$ cat src/rtl/dmem_port_arbiter.sv
// dmem_port_arbiter
//   Shares one data-memory port between an instruction-fetch requester and a
//   ld/st queue. Only one request is in flight at a time. Each request goes
//   through three phases: it is granted in IDLE, presented to memory in BUSY
//   until mem_ack, and answered with a one-cycle response strobe in RESP.
//
// Build option:
//   ARB_ROUND_ROBIN_EN - when both requesters are valid, grant the one that was
//                        not granted last. When undefined, ld/st always wins
//                        and fetch may starve.
//
// Ports:
//   clk, reset                       clock, asynchronous active-high reset
//   f_req_valid/addr/ready           fetch (read-only) request handshake
//   l_req_valid/rw/addr/data/id/ready ld/st request handshake
//   mem_valid/rw/addr/wdata          request presented to the shared port
//   mem_ack, mem_rdata               memory completion and read data
//   f_resp_valid, l_resp_valid       one-cycle response strobes per owner
//   resp_data, resp_id               response payload, held between responses
//   stall_out                        ld/st request pending but not accepted
//
// state | meaning
// IDLE  | no request in flight; grant one requester
// BUSY  | latched request on the memory port, waiting for mem_ack
// RESP  | one-cycle response strobe to the owner
module dmem_port_arbiter #(
  parameter int ADDR_W = 32,
  parameter int DATA_W = 32,
  parameter int ID_W   = 4
) (
  input  logic              clk,
  input  logic              reset,
  input  logic              f_req_valid,
  input  logic [ADDR_W-1:0] f_req_addr,
  output logic              f_req_ready,
  input  logic              l_req_valid,
  input  logic              l_req_rw,
  input  logic [ADDR_W-1:0] l_req_addr,
  input  logic [DATA_W-1:0] l_req_data,
  input  logic [ID_W-1:0]   l_req_id,
  output logic              l_req_ready,
  output logic              mem_valid,
  output logic              mem_rw,
  output logic [ADDR_W-1:0] mem_addr,
  output logic [DATA_W-1:0] mem_wdata,
  input  logic              mem_ack,
  input  logic [DATA_W-1:0] mem_rdata,
  output logic              f_resp_valid,
  output logic              l_resp_valid,
  output logic [DATA_W-1:0] resp_data,
  output logic [ID_W-1:0]   resp_id,
  output logic              stall_out
);

  typedef enum logic [1:0] {
    S_IDLE = 2'd0,
    S_BUSY = 2'd1,
    S_RESP = 2'd2
  } state_t;

  state_t          state, state_nxt;
  logic            owner_l;
  logic [ID_W-1:0] lat_id;
  logic            grant_f, grant_l;

`ifdef ARB_ROUND_ROBIN_EN
  logic last_l;  // 1 = ld/st was granted last, 0 = fetch

  always_ff @(posedge clk or posedge reset) begin
    if (reset)
      last_l <= 1'b0;
    else if (l_req_ready)
      last_l <= 1'b1;
    else if (f_req_ready)
      last_l <= 1'b0;
  end

  always_comb begin
    grant_f = 1'b0;
    grant_l = 1'b0;
    if (f_req_valid && l_req_valid) begin
      grant_f = last_l;
      grant_l = !last_l;
    end else begin
      grant_f = f_req_valid;
      grant_l = l_req_valid;
    end
  end
`else
  always_comb begin
    grant_l = l_req_valid;
    grant_f = f_req_valid && !l_req_valid;
  end
`endif

  // State register
  always_ff @(posedge clk or posedge reset) begin
    if (reset)
      state <= S_IDLE;
    else
      state <= state_nxt;
  end

  // Next-state logic; mem_ack only matters in BUSY
  always_comb begin
    state_nxt = state;
    case (state)
      S_IDLE:  if (f_req_valid || l_req_valid) state_nxt = S_BUSY;
      S_BUSY:  if (mem_ack) state_nxt = S_RESP;
      S_RESP:  state_nxt = S_IDLE;
      default: state_nxt = S_IDLE;
    endcase
  end

  // Outputs decoded from state; mem_valid follows state so reset drops it at once
  always_comb begin
    f_req_ready  = (state == S_IDLE) && grant_f;
    l_req_ready  = (state == S_IDLE) && grant_l;
    mem_valid    = (state == S_BUSY);
    f_resp_valid = (state == S_RESP) && !owner_l;
    l_resp_valid = (state == S_RESP) && owner_l;
    stall_out    = l_req_valid && !l_req_ready;
  end

  // Request latch and response registers
  always_ff @(posedge clk or posedge reset) begin
    if (reset) begin
      mem_rw    <= 1'b0;
      mem_addr  <= '0;
      mem_wdata <= '0;
      lat_id    <= '0;
      owner_l   <= 1'b0;
      resp_data <= '0;
      resp_id   <= '0;
    end else begin
      if (l_req_ready) begin
        mem_rw    <= l_req_rw;
        mem_addr  <= l_req_addr;
        mem_wdata <= l_req_data;
        lat_id    <= l_req_id;
        owner_l   <= 1'b1;
      end else if (f_req_ready) begin
        mem_rw    <= 1'b0;
        mem_addr  <= f_req_addr;
        mem_wdata <= '0;
        lat_id    <= '0;
        owner_l   <= 1'b0;
      end
      // resp_id is loaded here rather than at grant so it holds until the next response
      if ((state == S_BUSY) && mem_ack) begin
        resp_data <= mem_rw ? '0 : mem_rdata;
        resp_id   <= lat_id;
      end
    end
  end

endmodule
$ cat config.mk
export PLATFORM = asap7
export DESIGN_NAME = dmem_port_arbiter
export DESIGN_NICKNAME = d
export VERILOG_FILES = /design/src/rtl/dmem_port_arbiter.sv
export SDC_FILE = /design/constraint.sdc
export NUM_CORES = 1
export LEC_CHECK = 0
export ABC_CLOCK_PERIOD_IN_PS = 300
export BUFFER_PORTS_ARGS = -buffer_cell BUFx2_ASAP7_75t_R
export CORE_MARGIN = 1
export CORE_UTILIZATION = 45
export CORNER = TC
export CTS_CLUSTER_SIZE = 14
export DETAILED_ROUTE_END_ITERATION = 7
export PLACE_DENSITY = 0.78
export SYNTH_ARGS = -nofsm -noshare
export SYNTH_HDL_FRONTEND = slang
export SYNTH_SLANG_ARGS = --single-unit
$ cat constraint.sdc
# times in ps, capacitances in fF
create_clock -name clk -period 300 [get_ports clk]
set_input_delay 30 -clock clk [delete_from_list [all_inputs] [get_ports clk]]
set_output_delay 30 -clock clk [all_outputs]
set_load 1 [all_outputs]
==> key figures, run 1 <==
Placement
  • Pre-CTS WS: 23.6 ps
  • HPWL after DPL: 1360 um
  • Gp weighted congestion: 0.584
  • Port Buffers: 244

Power and ir drop
  • Static Leak: 0.0782 uW
  • Clock network power share: 12.4%
  • Register share of total power: 35.9%
  • Switch share: 36.8%
  • Peak supply drop: 5680 uV
  • Pwr per Cell Area: 18500 mW/mm^2
  • Int Pwr: 1350 uW
  • Comb pwr share: 51.7%
  • P_sw: 788 uW

Yosys
  • Adder-Cell Fraction of Synth Area: 0%
  • XOR/XNOR share of the synthesized area: 0%
  • Synth top area cells: DFFASRHQNx1 55%, INVx1 8.3%, AOI22x1 6.0%
  • Most common cell in the netlist: INVx1
  • FF+latch count, synth: 108
  • Top-area cell type share of the netlist area: 54.6%
  • Yosys cell types: 26
  • Seq/Total Area, Yosys: 54.6%
  • Main combinational cell family by area after synthesis: compound AO/OA/AOI/OAI gates
  • Compound-Gate Fraction of Synth Area: 21.1%
  • Simple-Gate Fraction of Synth Area: 10.9%
  • Cell Area, Synth: 75.0 um^2
  • Most frequent cells after synthesis: 142 x INVx1, 108 x DFFASRHQNx1, 37 x AO32x1
  • Ys async rst share: 100%
  • Synth Warn #: 1
  • Top_reg_cell synth: DFFASRHQNx1
  • Syn Area/Cell: 0.146 um^2
  • Synth area leader: DFFASRHQNx1
  • Mapped Cells: 515

Clocking
  • Bufs on Longest Clock Path: 2
  • CTS buffer count: 9
  • H-tree levels: 3
  • Clock Latency Late Sink: 66 ps
  • Sink Count: 108
  • CTS clk-pin slew, worst paths: 29 ps
  • Root Buffer: BUFx4
  • CTS tree: done

Global route
  • Number of global-route vias before repair: 6753
  • Largest net degree at the start of global routing: 65
  • Total GRT Usage: 11.5%
  • Global-route wire length before repair: 3330 um
  • Overflow after GRT: 0

Routing
  • Vias post-DR: 7238
  • Average vias per placed instance: 6.27
  • Antenna Nets Post-Route: 0
  • DRC: 0
  • Wire per inst: 1.86 um
  • WL final: 2150 um
  • Number of iterations in the first detailed-routing pass: 4
  • First DRT Iteration DRCs: 353

Setup path
  • Worst-path fanout max: 27
  • Slowest CP cell: DFFASRHQNx1
  • Critical path, cell by cell: BUFx6f, BUFx3, AND2x2, BUFx2
  • Crit. End Element: primary output
  • Worst path max stage delay: 64 ps
  • Worst Path Required: 270 ps
  • CP Data Arrival Time: 253 ps
  • Startpoint types: register
  • Crit path kind: reg2out

Floorplan
  • Die ar.: 222 um^2
  • I/O pin count: 245
  • FP Rows: 47
  • Initial Utilization: 46.0%
  • Core ar.: 163 um^2
  • Die height: 14.9 um
  • Chip Width: 14.9 um

Timing
  • Max Clk Rate: 3.54 GHz
  • Worst setup margin: 17.3 ps
  • Worst-Margin Slew: 121 ps
  • # setup viols final: 0
  • Worst rel slew slack: 62.3%
  • Crit share post-route: 94.2%
  • Setup TNS Final: 0 ps
  • Worst Clk Skew: 4.40 ps
  • Final Max Tran Viols: 0
  • Fin crit period: 283 ps
  • RSZ-0062 raised after global routing: no
  • Final Hold Viols: 0

Final layout
  • Final core utilization: 70.9%
  • Layout cell share with drive strength beyond 1: 49.4%
  • Final nets: 1193
  • Syn-to-layout area delta: 54.1%
  • Antenna Cells: 0
  • Filler cells: 772

Worst hold path
  • Hold WC Path Type: in2reg

Flow run
  • Max Cap Violations: 0

Run status
  • Status: completed
## registers in the layout, indices dropped and copies added, names as in the netlist
name and flops:
mem_wdata 32, resp_id 4, mem_addr 32, owner_l 1
mem_rw 1, state 2, lat_id 4, resp_data 32
## path summary, 6_finish.rpt
check | cells past startpoint | to | from | slack [ps]
setup / recovery | 4 | mem_valid | state[1] | 17
hold / removal | 3 | owner_l | f_req_valid | 6
setup reg to reg | 7 | mem_addr[1] | state[0] | 17
hold reg to reg | 1 | resp_id[3] | resp_id[3] | 58
max in group asynchronous | 5 | mem_addr[8] | reset | 203
min in group asynchronous | 4 | resp_data[20] | reset | 7
## cells by family after synthesis
family	after synthesis
AO/OA/AOI/OAI	140
other	1
AND/OR/NAND/NOR	78
buffers and inverters	188
flip-flops	108
## cells in the final DEF, fill, tap and decap left out, types with 3 or more instances in the layout
cell type,instances
AOI21x1,4
NAND2x1,31
AOI22x1,31
BUFx3,10
AO21x1,34
OA21x2,31
DFFASRHQNx1,108
AND4x1,4
TIEHIx1,108
BUFx4,9
AND5x1,32
BUFx6f,8
AND2x2,3
INVx1,141
BUFx2,448
AO32x1,37
BUFx10,5
## routing by layer
layer	GRT usage [%]	up-vias	routed length (um)
M1	-	2689	-
M2	24.0	3742	666
M3	22.0	685	1010
M4	6.05	122	351
M5	4.97	0	121
M6	0	0	0
M7	0	-	0
## critical path: cells and delay by family, from the launching register on
family	cells	cell delay [ps]
buf+inv	3	85
simple gates	1	35
flops	1	64
## repair_timing
item,4_1_cts,5_1_grt
endpoints found under the setup margin,2,3
gates resized for setup,2,0
setup buffers,3,0
endpoints found under the hold margin,123,12
pin swaps,0,1
cloned,0,1
hold buffers,191,12
## metrics by stage
stage | std cells | instance area [um^2] | total power, uW | hold slack (ps)
floorplan | 622 | 79.7 | 1460 | 40.0
global placement | 931 | 98.3 | 1740 | 48.6
detailed placement | 931 | 98.3 | 1740 | 48.7
CTS | 1141 | 115 | 2130 | -1.97
global route | 1154 | 116 | 2220 | 1.40
finish | 1154 | 116 | 2140 | 6.07
## power by group through the flow
stage / combinational [uW] / clock [uW] / sequential [uW]
detailed placement: 956 / 0 / 789
global route: 1160 / 279 / 778
global placement: 949 / 0 / 786
finish: 1110 / 265 / 769
floorplan: 689 / 0 / 771
CTS: 1090 / 269 / 767
## area by class of cell
type                            count  area [um^2]  share of cell area [%]
Sequential cell                   108         40.9                    35.4
Timing Repair Buffer              465         34.6                    29.9
Multi-Input combinational cell    219         24.1                    20.9
Inverter                          144         6.39                    5.52
Tie cell                          108         4.72                    4.09
Tap cell                           94         2.74                    2.37
Clock buffer                       15         2.01                    1.74
Clock inverter                      1       0.0729                  0.0630
(Power assumes the default switching activity.)
==> inputs of run 2 (changes only) <==
--- a/config.mk
+++ b/config.mk
@@ -7,12 +7,13 @@
 export LEC_CHECK = 0
 export ABC_CLOCK_PERIOD_IN_PS = 300
 export BUFFER_PORTS_ARGS = -buffer_cell BUFx2_ASAP7_75t_R
-export CORE_MARGIN = 1
+export CORE_MARGIN = 2
 export CORE_UTILIZATION = 45
 export CORNER = TC
 export CTS_CLUSTER_SIZE = 14
 export DETAILED_ROUTE_END_ITERATION = 7
 export PLACE_DENSITY = 0.78
+export RECOVER_POWER = 100
 export SYNTH_ARGS = -nofsm -noshare
 export SYNTH_HDL_FRONTEND = slang
 export SYNTH_SLANG_ARGS = --single-unit
==> key figures, run 2 (synthesis gave the netlist of run 1 again) <==
Placement
  • HPWL after DPL: 1650 um (was 1360 um)
  • Port Buffers: 244 (unchanged)
  • Gp weighted congestion: 0.575 (was 0.584)
  • Dpl cells: 934 (was 931)

Final layout
  • Layout cell share with drive strength beyond 1: 49.1% (was 49.4%)
  • Most common cell after layout, fill and taps aside: BUFx2 (unchanged)
  • Top flop regs: mem_addr x32, mem_wdata x32, resp_data x32 (unchanged)
  • Most frequent cells in the layout: 453 x BUFx2, 143 x INVx1, 108 x DFFASRHQNx1, 108 x TIEHIx1, 37 x AO32x1 (was 448 x BUFx2, 141 x INVx1, 108 x DFFASRHQNx1, 108 x TIEHIx1, 37 x AO32x1)
  • Layout Cells excl Fill: 1152 (was 1154)
  • Syn-to-layout area delta: 52.8% (was 54.1%)
  • Antenna Cells: 0 (unchanged)
  • Final nets: 1192 (was 1193)

Global route
  • Total GRT Usage: 9.98% (was 11.5%)
  • Global-route wire length before repair: 3670 um (was 3330 um)
  • Largest net degree at the start of global routing: 65 (unchanged)
  • Overflow after GRT: 0 (unchanged)
  • Number of global-route vias before repair: 6826 (was 6753)

Power and ir drop
  • Static Leak: 0.0764 uW (was 0.0782 uW)
  • Comb pwr share: 52.7% (was 51.7%)
  • P_sw: 798 uW (was 788 uW)
  • Int Pwr: 1310 uW (was 1350 uW)
  • Clock network power share: 10.8% (was 12.4%)
  • Peak supply drop: 4450 uV (was 5680 uV)
  • Switch share: 37.8% (was 36.8%)
  • Pwr per Cell Area: 18400 mW/mm^2 (was 18500 mW/mm^2)
  • Register share of total power: 36.4% (was 35.9%)

Setup path
  • Crit-path leading delay family: buffers and inverters (unchanged)
  • Worst-path fanout max: 37 (was 27)
  • Crit. End Element: primary output (unchanged)
  • Slowest CP cell: DFFASRHQNx1 (unchanged)
  • Critical path, cell by cell: BUFx3, INVx3, AND2x2, BUFx2 (was BUFx6f, BUFx3, AND2x2, BUFx2)
  • Crit path kind: reg2out (unchanged)
  • Worst path max stage delay: 66 ps (was 64 ps)
  • Startpoint types: register (unchanged)
  • Worst path bufs/invs: 3 (unchanged)
  • CP Data Arrival Time: 257 ps (was 253 ps)
  • Worst Path Required: 270 ps (about the same)

Timing
  • Final Hold Viols: 0 (unchanged)
  • Setup TNS Final: 0 ps (unchanged)
  • Worst rel slew slack: -10.9% (was 62.3%)
  • Hold slack final: 3.19 ps (was 6.07 ps)
  • Fin crit period: 287 ps (was 283 ps)
  • Final Max Tran Viols: 44 (was 0)
  • Worst Clk Skew: 5.18 ps (was 4.40 ps)
  • RSZ-0062 raised after global routing: no (unchanged)
  • # setup viols final: 0 (unchanged)
  • Crit share post-route: 95.5% (was 94.2%)
  • Worst-Margin Slew: 355 ps (was 121 ps)
  • Max Clk Rate: 3.49 GHz (was 3.54 GHz)

Routing
  • WL final: 2420 um (was 2150 um)
  • Vias post-DR: 7218 (was 7238)
  • M2 wire length: 754 um (was 666 um)
  • Number of iterations in the first detailed-routing pass: 4 (unchanged)
  • Average vias per placed instance: 6.27 (about the same)
  • Wire per inst: 2.10 um (was 1.86 um)
  • DRC: 0 (unchanged)
  • First DRT Iteration DRCs: 185 (was 353)
  • Routed wl M4: 406 um (was 351 um)
  • Routed wl M3: 1100 um (was 1010 um)
  • Antenna Nets Post-Route: 0 (unchanged)

Floorplan
  • Die ar.: 286 um^2 (was 222 um^2)
  • Chip Width: 16.9 um (was 14.9 um)
  • FP Rows: 47 (unchanged)
  • Core ar.: 163 um^2 (unchanged)
  • I/O pin count: 245 (unchanged)
  • Initial Utilization: 46.0% (unchanged)
  • Die height: 16.9 um (was 14.9 um)

Clocking
  • CTS tree: done (unchanged)
  • H-tree levels: 3 (unchanged)
  • CTS buffer count: 9 (unchanged)
  • Bufs on Longest Clock Path: 2 (unchanged)
  • Clock Latency Late Sink: 67 ps (was 66 ps)
  • CTS clk-pin slew, worst paths: 29 ps (about the same)
  • Root Buffer: BUFx4 (unchanged)
  • Sink Count: 108 (unchanged)

Run status
  • Failing checks: max-slew violations
  • Status: complete, but fails checks (was completed)

Worst hold path
  • Hold WC Path Type: in2reg (unchanged)

Flow run
  • Max Cap Violations: 0 (unchanged)
run 2: cell types whose count changed in the layout (fill, tap and decap cells not counted), sizes merged:
cell | previous run | this run
BUF | 480 | 477
OA211 | 2 | 1
INV | 145 | 147
run 2: routing by layer:
metal | GRT usage [%] | share of wire (%)
M7 | 0 | 0
M6 | 0 | 0
M5 | 4.15 | 6.6
M4 | 5.85 | 17
M3 | 19.3 | 45
M2 | 19.9 | 31
run 2: path summary, 6_finish.rpt:
| kind | cells after the start | from | end | slack [ps] |
|---|---|---|---|---|
| max in group asynchronous | 4 | reset | mem_addr[19] | 36 |
| hold reg to reg | 1 | resp_id[2] | resp_id[2] | 56 |
| setup reg to reg | 6 | state[1] | mem_addr[3] | 14 |
| min in group asynchronous | 3 | reset | mem_wdata[6] | 75 |
| setup / recovery | 4 | state[0] | mem_valid | 13 |
| hold / removal | 3 | f_req_valid | owner_l | 3 |
run 2: through the flow:
| stage | util [%] | area [um^2] | power (uW) | setup slack (ps) |
|---|---|---|---|---|
| 5_1_grt | 70.3 | 115 | 2190 | 0.695 |
| 6_report | 70.3 | 115 | 2110 | 13.4 |
| 2_1_floorplan | - | 79.7 | 1460 | 68.8 |
| 3_3_place_gp | 60.4 | 98.5 | 1750 | 46.7 |
| 3_5_place_dp | 60.4 | 98.5 | 1760 | 44.1 |
| 4_1_cts | 70.0 | 114 | 2100 | 12.0 |
run 2: area by class of cell:
type                            instances  area (um^2)
Inverter                              144         6.33
Clock buffer                           12         1.40
Tie cell                              108         4.72
Multi-Input combinational cell        218         24.0
Tap cell                               94         2.74
Fill cell                             828         48.4
Clock inverter                          3        0.233
Sequential cell                       108         40.9
Timing Repair Buffer                  465         34.3
run 2: worst min-delay path: stages:
cell and delay, ps:
BUFx2 15, AND3x4 31, OAI21x1 10
run 2: power groups by stage:
stage	registers, uW	clock network [uW]	logic (uW)
2_1_floorplan	771	0	689
6_report	768	228	1110
3_3_place_gp	780	0	972
5_1_grt	777	241	1170
4_1_cts	766	230	1110
3_5_place_dp	784	0	980
run 2: what timing repair did:
item | 4_1_cts | 5_1_grt
resized for setup | 1 | 0
endpoints found under the hold margin | 142 | 10
setup buffers | 2 | 0
endpoints found under the setup margin | 1 | 0
hold buffers | 191 | 10
==> inputs of run 3 (changes only) <==
--- a/config.mk
+++ b/config.mk
@@ -12,6 +12,7 @@
 export CORNER = TC
 export CTS_CLUSTER_SIZE = 14
 export DETAILED_ROUTE_END_ITERATION = 7
+export GPL_TIMING_DRIVEN = 0
 export PLACE_DENSITY = 0.78
 export RECOVER_POWER = 100
 export SYNTH_ARGS = -nofsm -noshare
==> key figures, run 3 (synthesis gave the netlist of run 1 again) <==
Floorplan
  • I/O pin count: 245 (unchanged)
  • Core ar.: 163 um^2 (unchanged)
  • Chip Width: 16.9 um (unchanged)
  • Die height: 16.9 um (unchanged)
  • FP Rows: 47 (unchanged)
  • Initial Utilization: 46.0% (unchanged)
  • Die ar.: 286 um^2 (unchanged)

Final layout
  • Antenna Cells: 0 (unchanged)
  • Top flop regs: mem_addr x32, mem_wdata x32, resp_data x32 (unchanged)
  • Most common cell after layout, fill and taps aside: BUFx2 (unchanged)
  • Layout Cells excl Fill: 1182 (was 1152)
  • Final nets: 1221 (was 1192)
  • Layout cell share with drive strength beyond 1: 50.5% (was 49.1%)
  • Final core utilization: 71.9% (was 70.3%)
  • Most frequent cells in the layout: 485 x BUFx2, 143 x INVx1, 108 x DFFASRHQNx1, 108 x TIEHIx1, 37 x AO32x1 (was 453 x BUFx2, 143 x INVx1, 108 x DFFASRHQNx1, 108 x TIEHIx1, 37 x AO32x1)
  • Syn-to-layout area delta: 56.3% (was 52.8%)

Flow run
  • Max Cap Violations: 0 (unchanged)

Global route
  • M3 usage: 19.6% (was 19.3%)
  • M4 Use GR: 5.82% (was 5.85%)
  • Total GRT Usage: 10.1% (was 9.98%)
  • Largest net degree at the start of global routing: 42 (was 65)
  • Number of global-route vias before repair: 6954 (was 6826)
  • Global-route wire length before repair: 3680 um (was 3670 um)
  • Overflow after GRT: 0 (unchanged)
  • Routing usage on M2: 19.9% (about the same)
  • Most Crowded Layer GR: M2 (unchanged)

Worst hold path
  • Hold WC Path Type: in2reg (unchanged)

Run status
  • Status: completed (was complete, but fails checks)

Clocking
  • CTS buffer count: 9 (unchanged)
  • Root Buffer: BUFx4 (unchanged)
  • Clock Latency Late Sink: 66 ps (was 67 ps)
  • Sink Count: 108 (unchanged)
  • Post-cts sizing count: 0 (was 1)
  • Bufs on Longest Clock Path: 2 (unchanged)
  • CTS clk-pin slew, worst paths: 32 ps (was 29 ps)
  • CTS tree: done (unchanged)
  • H-tree levels: 3 (unchanged)

Setup path
  • Startpoint types: register (unchanged)
  • Worst Path Required: 350 ps (was 270 ps)
  • Worst path max stage delay: 62 ps (was 66 ps)
  • Worst path bufs/invs: 5 (was 3)
  • Crit path kind: reg2reg (was reg2out)
  • Critical path, cell by cell: BUFx2, BUFx3, AND3x4, NOR2x1, BUFx6f, BUFx6f, AOI22x1, BUFx2 (was BUFx3, INVx3, AND2x2, BUFx2)
  • Slowest CP cell: DFFASRHQNx1 (unchanged)
  • CP Data Arrival Time: 339 ps (was 257 ps)
  • Worst-path fanout max: 10 (was 37)
  • Crit-path leading delay family: buffers and inverters (unchanged)
  • Crit. End Element: register (was primary output)

Timing
  • Max Clk Rate: 3.46 GHz (was 3.49 GHz)
  • Crit share post-route: 96.3% (was 95.5%)
  • Final Hold Viols: 0 (unchanged)
  • RSZ-0062 raised after global routing: no (unchanged)
  • Final Max Tran Viols: 0 (was 44)
  • Worst Clk Skew: 4.85 ps (was 5.18 ps)
  • Worst-Margin Slew: 252 ps (was 355 ps)
  • Hold slack final: 12.7 ps (was 3.19 ps)
  • Worst rel slew slack: 21.3% (was -10.9%)
  • Setup TNS Final: 0 ps (unchanged)
  • # setup viols final: 0 (unchanged)
  • Fin crit period: 289 ps (was 287 ps)

Routing
  • Antenna Nets Post-Route: 0 (unchanged)
  • WL final: 2470 um (was 2420 um)
  • First DRT Iteration DRCs: 206 (was 185)
  • Average vias per placed instance: 6.22 (was 6.27)
  • Vias post-DR: 7347 (was 7218)
  • Number of iterations in the first detailed-routing pass: 6 (was 4)
  • DRC: 0 (unchanged)
  • Wire per inst: 2.09 um (was 2.10 um)

Power and ir drop
  • Static Leak: 0.0795 uW (was 0.0764 uW)
  • Pwr per Cell Area: 18300 mW/mm^2 (was 18400 mW/mm^2)
  • Peak supply drop: 5570 uV (was 4450 uV)

Placement
  • HPWL after DPL: 1750 um (was 1650 um)
  • Port Buffers: 243 (was 244)
  • Dpl cells: 961 (was 934)
  • Gp weighted congestion: 0.581 (was 0.575)
[run 3: metal layers]
layer,wire length [um],vias to the layer above
M7,0,-
M6,0,0
M5,167,0
M4,402,134
M3,1130,628
M2,769,3843
M1,-,2742
[run 3: final timing paths]
path	slack, ps	cells past startpoint	from	end
hold / removal	13	5	l_req_addr[12]	mem_addr[12]
max in group asynchronous	39	6	reset	mem_addr[25]
setup / recovery	11	8	state[1]	mem_addr[26]
min in group asynchronous	57	4	reset	mem_wdata[9]
setup reg to reg	11	8	state[1]	mem_addr[26]
hold reg to reg	57	1	resp_id[2]	resp_id[2]
[run 3: timing repair]
action                                  CTS  global route
endpoints found under the hold margin   128            10
gates cloned                              0             0
endpoints found under the setup margin    2             2
hold buffers                            196            10
setup buffers                             1             1
[run 3: area by class of cell]
type | count | area [um^2]
tie | 108 | 4.72
sequential | 108 | 40.9
clock buffer | 12 | 1.47
buffer | 41 | 3.31
timing repair buffer | 453 | 33.4
inverter | 144 | 6.31
clock inverter | 4 | 0.365
fill | 802 | 45.9
tap | 94 | 2.74
multi-input combinational | 218 | 24.0
[run 3: where the power goes]
group	total, uW	switching (uW)	internal, uW
clock network	240	143	97.7
logic	1140	568	569
registers	769	95.6	673
[run 3: worst register-to-register path, stage delays in order, from the launching register on]
cell         delay, ps
DFFASRHQNx1         62
BUFx2               23
BUFx3               23
AND3x4              33
NOR2x1              29
BUFx6f              32
BUFx6f              25
AOI22x1             23
BUFx2               22
[run 3: metrics by stage]
stage | cell area, um^2 | power [uW] | setup WS [ps]
2_1_floorplan | 79.7 | 1460 | 68.8
3_3_place_gp | 100 | 1790 | 46.6
3_5_place_dp | 101 | 1810 | 46.1
4_1_cts | 117 | 2150 | 2.64
5_1_grt | 117 | 2230 | 3.89
6_report | 117 | 2150 | 11.0
